<file path="src/rtl/load_store_unit.sv">
// Handshaked load/store unit: decodes funct3, drives aligned bus beats with byte
// enables, splits word-crossing accesses into two beats and extends load data.
module load_store_unit #(
  parameter int DATA_W         = 32,
  parameter int ADDR_W         = 32,
  parameter int MISALIGN_SPLIT = 1
) (
  input  logic              clk,
  input  logic              rst,
  input  logic              req_valid,
  output logic              req_ready,
  input  logic              req_we,
  input  logic [2:0]        req_f3,
  input  logic [ADDR_W-1:0] req_addr,
  input  logic [DATA_W-1:0] req_wdata,
  output logic              rsp_valid,
  output logic              rsp_err,
  output logic [DATA_W-1:0] rsp_rdata,
  output logic              mem_valid,
  input  logic              mem_ready,
  output logic              mem_we,
  output logic [ADDR_W-1:0] mem_addr,
  output logic [DATA_W/8-1:0] mem_be,
  output logic [DATA_W-1:0] mem_wdata,
  input  logic              mem_rvalid,
  input  logic [DATA_W-1:0] mem_rdata,
  output logic [2:0]        dbg_state
);
  localparam int NB    = DATA_W / 8;
  localparam int OFF_W = $clog2(NB);

  // Handshakes: core request is taken on req_valid && req_ready (IDLE only);
  // a bus beat completes on mem_valid && mem_ready and its read data arrives
  // on mem_rvalid in RSP0/RSP1; rsp_valid is a single-cycle pulse in DONE.
  typedef enum logic [2:0] {
    S_IDLE, S_REQ0, S_RSP0, S_REQ1, S_RSP1, S_DONE
  } state_t;

  state_t r_state, w_state_nxt;

  logic              r_we, r_uns, r_cross, r_err;
  logic [1:0]        r_sz;
  logic [OFF_W-1:0]  r_off;
  logic [ADDR_W-1:0] r_base;
  logic [DATA_W-1:0] r_wdata;
  logic [2*DATA_W-1:0] r_rbuf;

  logic              w_dec_ok, w_dec_uns, w_dec_cross, w_dec_err;
  logic [1:0]        w_dec_sz;
  logic [3:0]        w_dec_nbytes;
  logic [OFF_W-1:0]  w_dec_off;

  always_comb begin
    w_dec_ok  = 1'b1;
    w_dec_sz  = 2'd0;
    w_dec_uns = 1'b0;
    case (req_f3)
      3'b000: w_dec_sz = 2'd0;
      3'b001: w_dec_sz = 2'd1;
      3'b010: w_dec_sz = 2'd2;
      3'b011: begin w_dec_sz = 2'd3; w_dec_ok = (DATA_W == 64); end
      3'b100: begin w_dec_sz = 2'd0; w_dec_uns = 1'b1; w_dec_ok = !req_we; end
      3'b101: begin w_dec_sz = 2'd1; w_dec_uns = 1'b1; w_dec_ok = !req_we; end
      3'b110: begin w_dec_sz = 2'd2; w_dec_uns = 1'b1; w_dec_ok = !req_we && (DATA_W == 64); end
      default: w_dec_ok = 1'b0;
    endcase
    w_dec_nbytes = 4'd1 << w_dec_sz;
    w_dec_off    = req_addr[OFF_W-1:0];
    w_dec_cross  = (5'(w_dec_off) + 5'(w_dec_nbytes)) > 5'(NB);
    w_dec_err    = !w_dec_ok || (w_dec_cross && (MISALIGN_SPLIT == 0));
  end

  always_comb begin
    w_state_nxt = r_state;
    case (r_state)
      S_IDLE: if (req_valid) w_state_nxt = w_dec_err ? S_DONE : S_REQ0;
      S_REQ0: if (mem_ready) w_state_nxt = !r_we ? S_RSP0 : (r_cross ? S_REQ1 : S_DONE);
      S_RSP0: if (mem_rvalid) w_state_nxt = r_cross ? S_REQ1 : S_DONE;
      S_REQ1: if (mem_ready) w_state_nxt = r_we ? S_DONE : S_RSP1;
      S_RSP1: if (mem_rvalid) w_state_nxt = S_DONE;
      S_DONE: w_state_nxt = S_IDLE;
      default: w_state_nxt = S_IDLE;
    endcase
  end

  always_ff @(posedge clk) begin
    if (rst) begin
      r_state <= S_IDLE;
      r_we    <= 1'b0;
      r_uns   <= 1'b0;
      r_cross <= 1'b0;
      r_err   <= 1'b0;
      r_sz    <= 2'd0;
      r_off   <= '0;
      r_base  <= '0;
      r_wdata <= '0;
      r_rbuf  <= '0;
    end else begin
      r_state <= w_state_nxt;
      if (r_state == S_IDLE && req_valid) begin
        r_we    <= req_we;
        r_uns   <= w_dec_uns;
        r_cross <= w_dec_cross;
        r_err   <= w_dec_err;
        r_sz    <= w_dec_sz;
        r_off   <= w_dec_off;
        r_base  <= {req_addr[ADDR_W-1:OFF_W], {OFF_W{1'b0}}};
        r_wdata <= req_we ? req_wdata : '0;
        r_rbuf  <= '0;
      end
      if (r_state == S_RSP0 && mem_rvalid) r_rbuf[DATA_W-1:0] <= mem_rdata;
      if (r_state == S_RSP1 && mem_rvalid) r_rbuf[2*DATA_W-1:DATA_W] <= mem_rdata;
    end
  end

  // Both beats come from one double-width shift: low half is beat 0, high half beat 1.
  logic [3:0]          w_nbytes;
  logic [NB-1:0]       w_mask;
  logic [2*NB-1:0]     w_be_full;
  logic [2*DATA_W-1:0] w_wd_full;
  logic [DATA_W-1:0]   w_raw, w_keep, w_top, w_ext;
  logic                w_sign, w_beat1;

  always_comb begin
    w_nbytes = 4'd1 << r_sz;
    w_mask   = '0;
    w_keep   = '0;
    for (int b = 0; b < NB; b++) begin
      w_mask[b]         = (b < int'(w_nbytes));
      w_keep[8*b +: 8]  = {8{w_mask[b]}};
    end
    w_be_full = {{NB{1'b0}}, w_mask} << r_off;
    w_wd_full = {{DATA_W{1'b0}}, r_wdata} << {r_off, 3'b000};
    w_raw     = DATA_W'(r_rbuf >> {r_off, 3'b000});
    // Highest kept bit is the sign bit of the loaded value.
    w_top     = w_keep & ~(w_keep >> 1);
    w_sign    = (|(w_raw & w_top)) && !r_uns;
    w_ext     = (w_raw & w_keep) | (w_sign ? ~w_keep : '0);
  end

  assign w_beat1   = (r_state == S_REQ1);
  assign mem_valid = (r_state == S_REQ0) || w_beat1;
  assign mem_we    = mem_valid && r_we;
  assign mem_addr  = !mem_valid ? '0 : (w_beat1 ? r_base + ADDR_W'(NB) : r_base);
  assign mem_be    = !mem_valid ? '0 : (w_beat1 ? w_be_full[2*NB-1:NB] : w_be_full[NB-1:0]);
  assign mem_wdata = !mem_we ? '0 : (w_beat1 ? w_wd_full[2*DATA_W-1:DATA_W] : w_wd_full[DATA_W-1:0]);

  assign req_ready = (r_state == S_IDLE) && !rst;
  assign rsp_valid = (r_state == S_DONE);
  assign rsp_err   = rsp_valid && r_err;
  assign rsp_rdata = (rsp_valid && !r_err && !r_we) ? w_ext : '0;
  assign dbg_state = r_state;
endmodule

</file>
<file path="config.mk">
export PLATFORM = asap7
export DESIGN_NAME = load_store_unit
export DESIGN_NICKNAME = d
export VERILOG_FILES = /design/src/rtl/load_store_unit.sv
export SDC_FILE = /design/constraint.sdc
export NUM_CORES = 1
export LEC_CHECK = 0
export BUFFER_PORTS_ARGS = -buffer_cell BUFx2_ASAP7_75t_R
export CAP_MARGIN = 15
export CORE_ASPECT_RATIO = 2
export CORE_MARGIN = 0.5
export CORE_UTILIZATION = 62
export CORNER = BC
export CTS_BUF_LIST = BUFx4_ASAP7_75t_R
export CTS_CLUSTER_SIZE = 8
export DETAILED_ROUTE_END_ITERATION = 8
export GPL_ROUTABILITY_DRIVEN = 0
export HOLD_SLACK_MARGIN = 8.0
export PLACE_DENSITY = 0.9
export SLEW_MARGIN = 20
export SYNTH_ARGS = -nofsm -noshare
export SYNTH_HDL_FRONTEND = slang
export SYNTH_SLANG_ARGS = --single-unit
</file>
<file path="constraint.sdc">
# times in ps, capacitances in fF
create_clock -name clk -period 653 [get_ports clk]
set_clock_uncertainty 5 [all_clocks]
set_input_delay 97.95 -clock clk [delete_from_list [all_inputs] [get_ports clk]]
set_output_delay 97.95 -clock clk [all_outputs]
set_load 1 [all_outputs]
</file>
==> flow_summary.ini, run 1 <==
[cts]
cts.clk_slew.worst_paths_ps = 18
clock_latency_ps = 56
cts.sinks = 129
hold_buffers = 0
cts_root_buf = BUFx4
cts_tree = built
htreeDepth = 4
ctsLongestPathBuffers = 2
numCtsBuffers = 17
cts_resized = 0
cts_setup_buffers = 0

[setup_path]
crit_slowest_cell = INVx1
end_kind = output pin
crit_buf_inv = 3
path_max_fanout = 65
critPathKind = reg -> out
cp-start-kind = flop
cp.arrival_ps = 405
worstPathCellList = BUFx3 > INVx1 > OA211x2 > OA21x2 > OA21x2 > AO21x1 > BUFx2
critPathRequiredTime_ps = 550
cpMostUsedCell = OA21x2
worst_path_largest_cell_delay_ps = 92
reg2regPathDepth = 5
cp_top_family = buffers and inverters
cp.depth = 7

[detailed_routing]
drtIter0Drc = 278
wl_mm = 3.19
viasPerCell = 7.63
wl_per_cell_um = 2.25
drt_pass1_iterations = 4
drt.antenna.violating_nets = 0
drc_errors = 0
num_vias = 10800

[floorplan]
num_io_pins = 213
die_x_um = 11.3
rows = 75
core-area_um2 = 207
die-area_um2 = 243
fp.dieH_um = 21.5
start_util_pct = 63.2

[place]
dpl.hpwl_mm = 2.36
port_buffers = 210
pre_cts_ws_ps = 209

[sta]
slew_headroom_pct = 18.5
rsz0062_at_grt = no
hold_ws_ps = 39.9
fin_crit_sh_pct = 77.7
maxSlewViolCount = 0
max_slew.worst_pin.slew_ps = 261
fmax_mhz = 1970
setup_violations = 0
hold_viol = 0
timing.final.ws_setup_ps = 146
period_minus_slack_ps = 507
fin_setup_tns_ps = 0

[finish]
layout-drive-gt1-share_pct = 39.7
fill_cells = 1157
n_antenna_cell = 0
final_nets = 1359
layout_commonest_cell = BUFx2
layout_common_cells = BUFx2, DFFHQNx1, NAND2x1
syn_to_final_growth_pct = 11.5

[synth]
ys_warn_count = 1
avgSynthCellArea_um2 = 0.116
netlist_area_um2 = 131
ys_types = 35
synth-seq-area-share_pct = 28.8
synthCells = 1129
ys_ff_latch = 129

[power]
p_total_mw = 1.43
p_per_area_nw_per_um2 = 9830
total_leakage_power_nw = 95.3
ir_drop_mv = 4.84

[global_route]
grt_pass1_vias = 9931
gr-usage-all-layers_pct = 15.9
overflow = 0
grt_max_degree = 128
grt_pass1_wl_mm = 4.84

[run_status]
outcome = complete, no violations

[worst_hold_path]
whs_path_depth = 2
hold_path.class = reg -> reg

[run]
drv_cap = 0
[tightest hold or removal path: cells and delay by family, from the launching register on]
kind            cells  cell delay (ps)
flops               1               38
simple gates        1               13
compound gates      1                6
[Yosys cell counts]
| cell type | number | area [um^2] |
|---|---|---|
| OR4x1 | 12 | 1.22 |
| AND4x1 | 4 | 0.408 |
| BUFx3 | 4 | 0.350 |
| OAI21x1 | 17 | 1.98 |
| MAJx2 | 1 | 0.131 |
| DFFHQNx1 | 129 | 37.6 |
| AOI211x1 | 2 | 0.350 |
| TIELOx1 | 1 | 0.0437 |
| NAND2x1 | 118 | 10.3 |
| NOR3x1 | 2 | 0.321 |
| OA222x2 | 1 | 0.175 |
| AO221x1 | 1 | 0.146 |
| XNOR2x2 | 1 | 0.160 |
| AOI21x1 | 81 | 9.45 |
| NOR2x1 | 66 | 5.77 |
| OA22x2 | 5 | 0.729 |
| BUFx2 | 107 | 7.80 |
| AO32x1 | 1 | 0.117 |
| AO22x1 | 1 | 0.131 |
| AND5x1 | 3 | 0.350 |
| OR2x2 | 13 | 1.14 |
| OR3x1 | 75 | 6.56 |
| AO21x2 | 2 | 0.204 |
| AND3x1 | 83 | 7.26 |
| OA21x2 | 75 | 7.65 |
| OAI22x1 | 15 | 2.19 |
| OA211x2 | 84 | 9.80 |
| OR5x1 | 4 | 0.467 |
| AO21x1 | 98 | 8.57 |
| INVx1 | 51 | 2.23 |
| AND2x2 | 60 | 5.25 |
| XOR2x2 | 8 | 1.28 |
| BUFx6f | 2 | 0.292 |
| NAND3x1 | 1 | 0.160 |
| INVx2 | 1 | 0.0583 |
[sequential cells by signal, summed over array words and instances, names as in the netlist]
| name | flops |
|---|---|
| dbg_state | 3 |
| r_cross | 1 |
| r_off | 2 |
| r_uns | 1 |
| r_sz | 2 |
| r_we | 1 |
| r_err | 1 |
| r_wdata | 32 |
| r_rbuf | 56 |
| r_base | 30 |
[cell families after synthesis]
logic type | after synthesis | share of synthesized area, %
simple gates | 441 | 30.0
compound gates | 383 | 31.7
buf+inv | 165 | 8.21
flops | 129 | 28.8
xor+xnor | 9 | 1.10
fa+ha+maj | 1 | 0.100
other cells | 1 | 0.0335
[through the flow]
stage	cell area [um^2]	std cells	util (%)
6_report	146	1417	70.5
5_1_grt	146	1417	70.5
4_1_cts	146	1417	70.5
3_5_place_dp	143	1385	69.1
3_3_place_gp	143	1385	69.1
2_1_floorplan	131	1130	-
[worst paths after layout]
| path | start | endpoint | slack [ps] |
|---|---|---|---|
| max | r_off[1]$_SDFFE_PP0P_ | rsp_rdata[29] | 146 |
| min | r_rbuf[8]$_SDFFE_PP0P_ | r_rbuf[8]$_SDFFE_PP0P_ | 40 |
| max reg2reg | dbg_state[1]$_SDFFE_PP0P_ | r_base[28]$_SDFFE_PP0P_ | 293 |
| min reg2reg | r_rbuf[8]$_SDFFE_PP0P_ | r_rbuf[8]$_SDFFE_PP0P_ | 40 |
[where the power goes]
group	switching [mW]	total (mW)	internal (mW)
sequential	0.106	0.505	0.400
clock	0.125	0.202	0.0771
combinational	0.388	0.725	0.337
total	0.618	1.43	0.814
[per-layer routing]
metal / GRT usage [%] / vias up / wire length [um]
M1: - / 4192 / -
M2: 28.8 / 5763 / 864
M3: 37.5 / 729 / 1820
M4: 3.90 / 126 / 344
M5: 6.00 / 2 / 159
M6: 0 / 0 / 1
M7: 0 / - / 0
[area by class of cell]
cell class	count	area, um^2	share of cell area, %
repair buffers	218	16.0	11.0
inverters	52	2.29	1.57
flip-flops and latches	129	37.6	25.8
multi-input cells	834	82.4	56.5
clock inverters	14	1.12	0.770
well taps	150	4.37	3.00
tie cells	2	0.0875	0.0600
clock buffers	18	1.84	1.26
(Power assumes the default switching activity.)
==> run 2: changes to the inputs <==
Settings changed: CORE_UTILIZATION 62 to 58, PLACE_DENSITY 0.9 to 0.85.
Clock period 653 ps to 479 ps, I/O delays scaled along.
==> flow_summary.ini, run 2 (synthesis results as in run 1) <==
[finish]
n_antenna_cell = 0
top_regs = r_rbuf: 56 flops, r_wdata: 32 flops, r_base: 30 flops
layout_common_cells = BUFx2, DFFHQNx1, NAND2x1
layout_commonest_cell = BUFx2
largest_register_ffs = 56
regArea_um2 = 37.6
syn_to_final_growth_pct = 12.3
layout-drive-gt1-share_pct = 39.9
final_cells = 1428
max_flop_register = r_rbuf
final_nets = 1364
fill_cells = 1202
postLayoutCellArea_um2 = 147
multi_input_area_um2 = 82.4

[setup_path]
timing.rr.start = dbg_state[1]$_SDFFE_PP0P_
end_kind = output pin
cp-start-kind = flop
critPathKind = reg -> out
critPathRequiredTime_ps = 402
path_max_fanout = 13
reg2regPathDepth = 6
r2r_slack_ps = 158
r2r-end = r_rbuf[34]$_SDFFE_PP0P_
cp.arrival_ps = 342

[detailed_routing]
drc_errors = 0
wl_mm = 3.07
drt.antenna.violating_nets = 0
wl_per_cell_um = 2.15
num_vias = 11000
drtIter0Drc = 296
drt_pass1_iterations = 4
viasPerCell = 7.68

[sta]
maxSlewViolCount = 0
fin_crit_sh_pct = 87.5
fmax_mhz = 2390
slew_headroom_pct = 25.2
setup_violations = 0
fin_setup_tns_ps = 0
period_minus_slack_ps = 419
hold_viol = 0
max_slew.worst_pin.slew_ps = 239
rsz0062_at_grt = no

[floorplan]
start_util_pct = 58.9
die_x_um = 11.6
core-area_um2 = 222
rows = 78
fp.dieH_um = 22.2
num_io_pins = 213
die-area_um2 = 258

[cts]
cts_resized = 0
cts_tree = built
cts_setup_buffers = 0
cts.sinks = 129
cts.clk_slew.worst_paths_ps = 19
htreeDepth = 4
ctsLongestPathBuffers = 2
clock_latency_ps = 57
cts_root_buf = BUFx4
numCtsBuffers = 17
hold_buffers = 0

[global_route]
grt_pass1_wl_mm = 4.77
grt_pass1_vias = 9700
grt_max_degree = 95
overflow = 0
gr-usage-all-layers_pct = 14.3

[place]
dpl.hpwl_mm = 2.20
dp_cells = 1396
place_area_um2 = 144
port_buffers = 210

[power]
total_leakage_power_nw = 96.1
p_per_area_nw_per_um2 = 13300
ir_drop_mv = 5.31
p_total_mw = 1.96

[run]
drv_cap = 0

[worst_hold_path]
hold_path.class = in -> reg
whs_path_depth = 3
holdPathEnd = r_rbuf[31]$_SDFFE_PP0P_
hp-start = mem_rdata[31]

[run_status]
outcome = complete, no violations
-- run 2: changes by cell type in the layout (fill, tap and decap cells not counted), sizes merged --
cell     before  now
BUF         236  240
CKINVDC       0    1
-- run 2: worst max-delay path: stages, from the launching register on --
cell and delay, ps:
DFFHQNx1 65, INVx1 48, AND3x1 53, OR3x1 49, OA222x2 40, NOR2x1 7
BUFx2 15
-- run 2: worst max-delay path by stage --
stage	from	endpoint	slack, ps	cells past startpoint
5_1_grt	r_off[0]$_SDFFE_PP0P_	mem_wdata[1]	46	7
2_1_floorplan	r_base[2]$_SDFFE_PP0P_	mem_addr[14]	205	7
3_3_place_gp	dbg_state[0]$_SDFFE_PP0P_	mem_wdata[23]	131	6
3_5_place_dp	dbg_state[0]$_SDFFE_PP0P_	mem_wdata[23]	129	6
6_report	dbg_state[0]$_SDFFE_PP0P_	mem_wdata[23]	60	6
4_1_cts	r_off[0]$_SDFFE_PP0P_	mem_wdata[2]	64	7
-- run 2: cell type report --
cell class                      count  share of cell area [%]
Clock buffer                       17                    1.18
Clock inverter                     15                    1.07
Inverter                           52                    1.56
Multi-Input combinational cell    834                    56.1
Tap cell                          156                    3.10
Sequential cell                   129                    25.6
Tie cell                            2                  0.0596
Timing Repair Buffer              223                    11.3
-- run 2: through the flow --
stage               util (%)  worst slack (ps)  hold WS [ps]
floorplan                  -               205          38.1
global placement        64.7               131          39.0
detailed placement      64.7               129          39.3
CTS                     66.2              63.7          21.5
global route            66.2              46.1          20.5
finish                  66.2              60.0          24.1
-- run 2: per-layer routing --
metal / wire (um) / up-vias / GRT usage [%]
M1: - / 4202 / -
M2: 1090 / 5732 / 33.8
M3: 1440 / 895 / 27.2
M4: 394 / 137 / 3.89
M5: 144 / 4 / 5.18
M6: 1 / 0 / 0
M7: 0 / - / 0
-- run 2: power breakdown --
| part | total [mW] | internal, mW | leakage, nW | switching [mW] |
|---|---|---|---|---|
| Clock | 0.285 | 0.105 | 2.32 | 0.179 |
| Sequential | 0.670 | 0.544 | 21.2 | 0.125 |
| Combinational | 1.00 | 0.459 | 72.6 | 0.544 |
| Total | 1.96 | 1.11 | 96.1 | 0.848 |
==> run 3: changes to the inputs <==
Settings changed: CORE_UTILIZATION 58 to 40, PLACE_DENSITY 0.85 to 0.63.
==> flow_summary.ini, run 3 (synthesis results as in run 1) <==
[run_status]
outcome = complete, no violations

[setup_path]
r2r-end = r_rbuf[43]$_SDFFE_PP0P_
worstPathCellList = INVx1 > BUFx6f > OR3x1 > OA222x2 > NOR2x1 > BUFx2
timing.rr.start = dbg_state[1]$_SDFFE_PP0P_
crit_slowest_cell = DFFHQNx3
r2r_slack_ps = 121
end_kind = output pin
critPathKind = reg -> out
critPathRequiredTime_ps = 402
path_max_fanout = 46
cp.arrival_ps = 361
worst_path_largest_cell_delay_ps = 89
reg2regPathDepth = 6
cp-start-kind = flop

[finish]
layout_common_cells = BUFx2, DFFHQNx1, NAND2x1
layout_commonest_cell = BUFx2
layout-drive-gt1-share_pct = 39.8
top_regs = r_rbuf: 56 flops, r_wdata: 32 flops, r_base: 30 flops
largest_register_ffs = 56
utilization_pct = 45.7
syn_to_final_growth_pct = 12.6
n_antenna_cell = 0
final_nets = 1363
max_flop_register = r_rbuf

[cts]
cts.clk_slew.worst_paths_ps = 17
cts.sinks = 129
cts_tree = built
htreeDepth = 4
numCtsBuffers = 17
cts_resized = 0
ctsLongestPathBuffers = 2
hold_buffers = 0
cts_root_buf = BUFx4
cts_setup_buffers = 0
clock_latency_ps = 55

[sta]
max_slew.worst_pin.slew_ps = 236
maxSlewViolCount = 0
setup_violations = 0
rsz0062_at_grt = no
fmax_mhz = 2280
slew_headroom_pct = 26.3
period_minus_slack_ps = 438
fin_setup_tns_ps = 0
fin_crit_sh_pct = 91.5
hold_viol = 0
timing.final.ws_setup_ps = 40.8
hold_ws_ps = 24.1

[power]
intPower_mw = 1.11
p_switching_uw = 834
p_total_mw = 1.94
p_comb_share_pct = 51.9
ir_drop_mv = 3.36
p_seq_share_pct = 34.7
p_per_area_nw_per_um2 = 13200
swShare_pct = 42.9
clockPowerShare_pct = 13.5
total_leakage_power_nw = 95.7

[global_route]
overflow = 0
grt_pass1_vias = 9761
gr-usage-all-layers_pct = 11.2
grt_max_degree = 92
grt_pass1_wl_mm = 5.25

[floorplan]
start_util_pct = 40.6
die-area_um2 = 366
core-area_um2 = 322
num_io_pins = 213
rows = 94
die_x_um = 13.8
fp.dieH_um = 26.6

[worst_hold_path]
hp-start = mem_rdata[26]
hold_path.class = in -> reg
holdPathEnd = r_rbuf[26]$_SDFFE_PP0P_
whs_path_depth = 3

[place]
pre_cts_ws_ps = 105
dpl.hpwl_mm = 2.44
port_buffers = 210

[detailed_routing]
wl_mm = 3.40
drt.antenna.violating_nets = 0
wl_per_cell_um = 2.33
drtIter0Drc = 304
viasPerCell = 7.44
num_vias = 10800
drt_pass1_iterations = 3
drc_errors = 0

[run]
drv_cap = 0
run 3: power groups by stage:
stage	Clock (mW)	Sequential, mW	Combinational (mW)
2_1_floorplan	0	0.636	0.938
3_3_place_gp	0	0.687	0.989
3_5_place_dp	0	0.688	0.996
4_1_cts	0.267	0.672	1.00
5_1_grt	0.280	0.680	1.05
6_report	0.262	0.673	1.01
run 3: layout make-up:
class	instances	area, um^2
multi-input cells	834	82.4
clock buffers	18	1.84
well taps	188	5.48
tie cells	2	0.0875
inverters	52	2.29
clock inverters	13	0.933
fillers	1762	175
repair buffers	222	16.5
flip-flops and latches	129	37.6
run 3: per-layer routing:
| metal | global-route usage (%) | up-vias | wire length [um] |
|---|---|---|---|
| M5 | 2.46 | 0 | 66 |
| M6 | 0 | 0 | 0 |
| M3 | 20.0 | 682 | 1540 |
| M2 | 28.7 | 5890 | 1430 |
| M4 | 3.83 | 78 | 362 |
| M7 | 0 | - | 0 |
| M1 | - | 4199 | - |
run 3: worst max path at each step:
stage / start / endpoint / cells past startpoint / slack, ps
floorplan: r_base[2]$_SDFFE_PP0P_ / mem_addr[14] / 7 / 205
global placement: r_off[0]$_SDFFE_PP0P_ / mem_wdata[23] / 6 / 112
detailed placement: r_off[0]$_SDFFE_PP0P_ / mem_wdata[23] / 6 / 105
CTS: r_off[0]$_SDFFE_PP0P_ / mem_wdata[23] / 6 / 41
global route: r_off[0]$_SDFFE_PP0P_ / mem_wdata[23] / 6 / 29
finish: r_off[0]$_SDFFE_PP0P_ / mem_wdata[23] / 6 / 41
run 3: stage by stage:
stage,instances,instance area (um^2)
3_3_place_gp,1427,144
6_report,1458,147
5_1_grt,1458,147
3_5_place_dp,1427,144
2_1_floorplan,1130,131
4_1_cts,1458,147
run 3: critical path, delay by kind of cell (launching register included):
| kind | cells | cell delay [ps] |
|---|---|---|
| AOI/OAI and AO/OA | 1 | 41 |
| buffers and inverters | 3 | 115 |
| DFF | 1 | 89 |
| and+or+nand+nor | 2 | 52 |
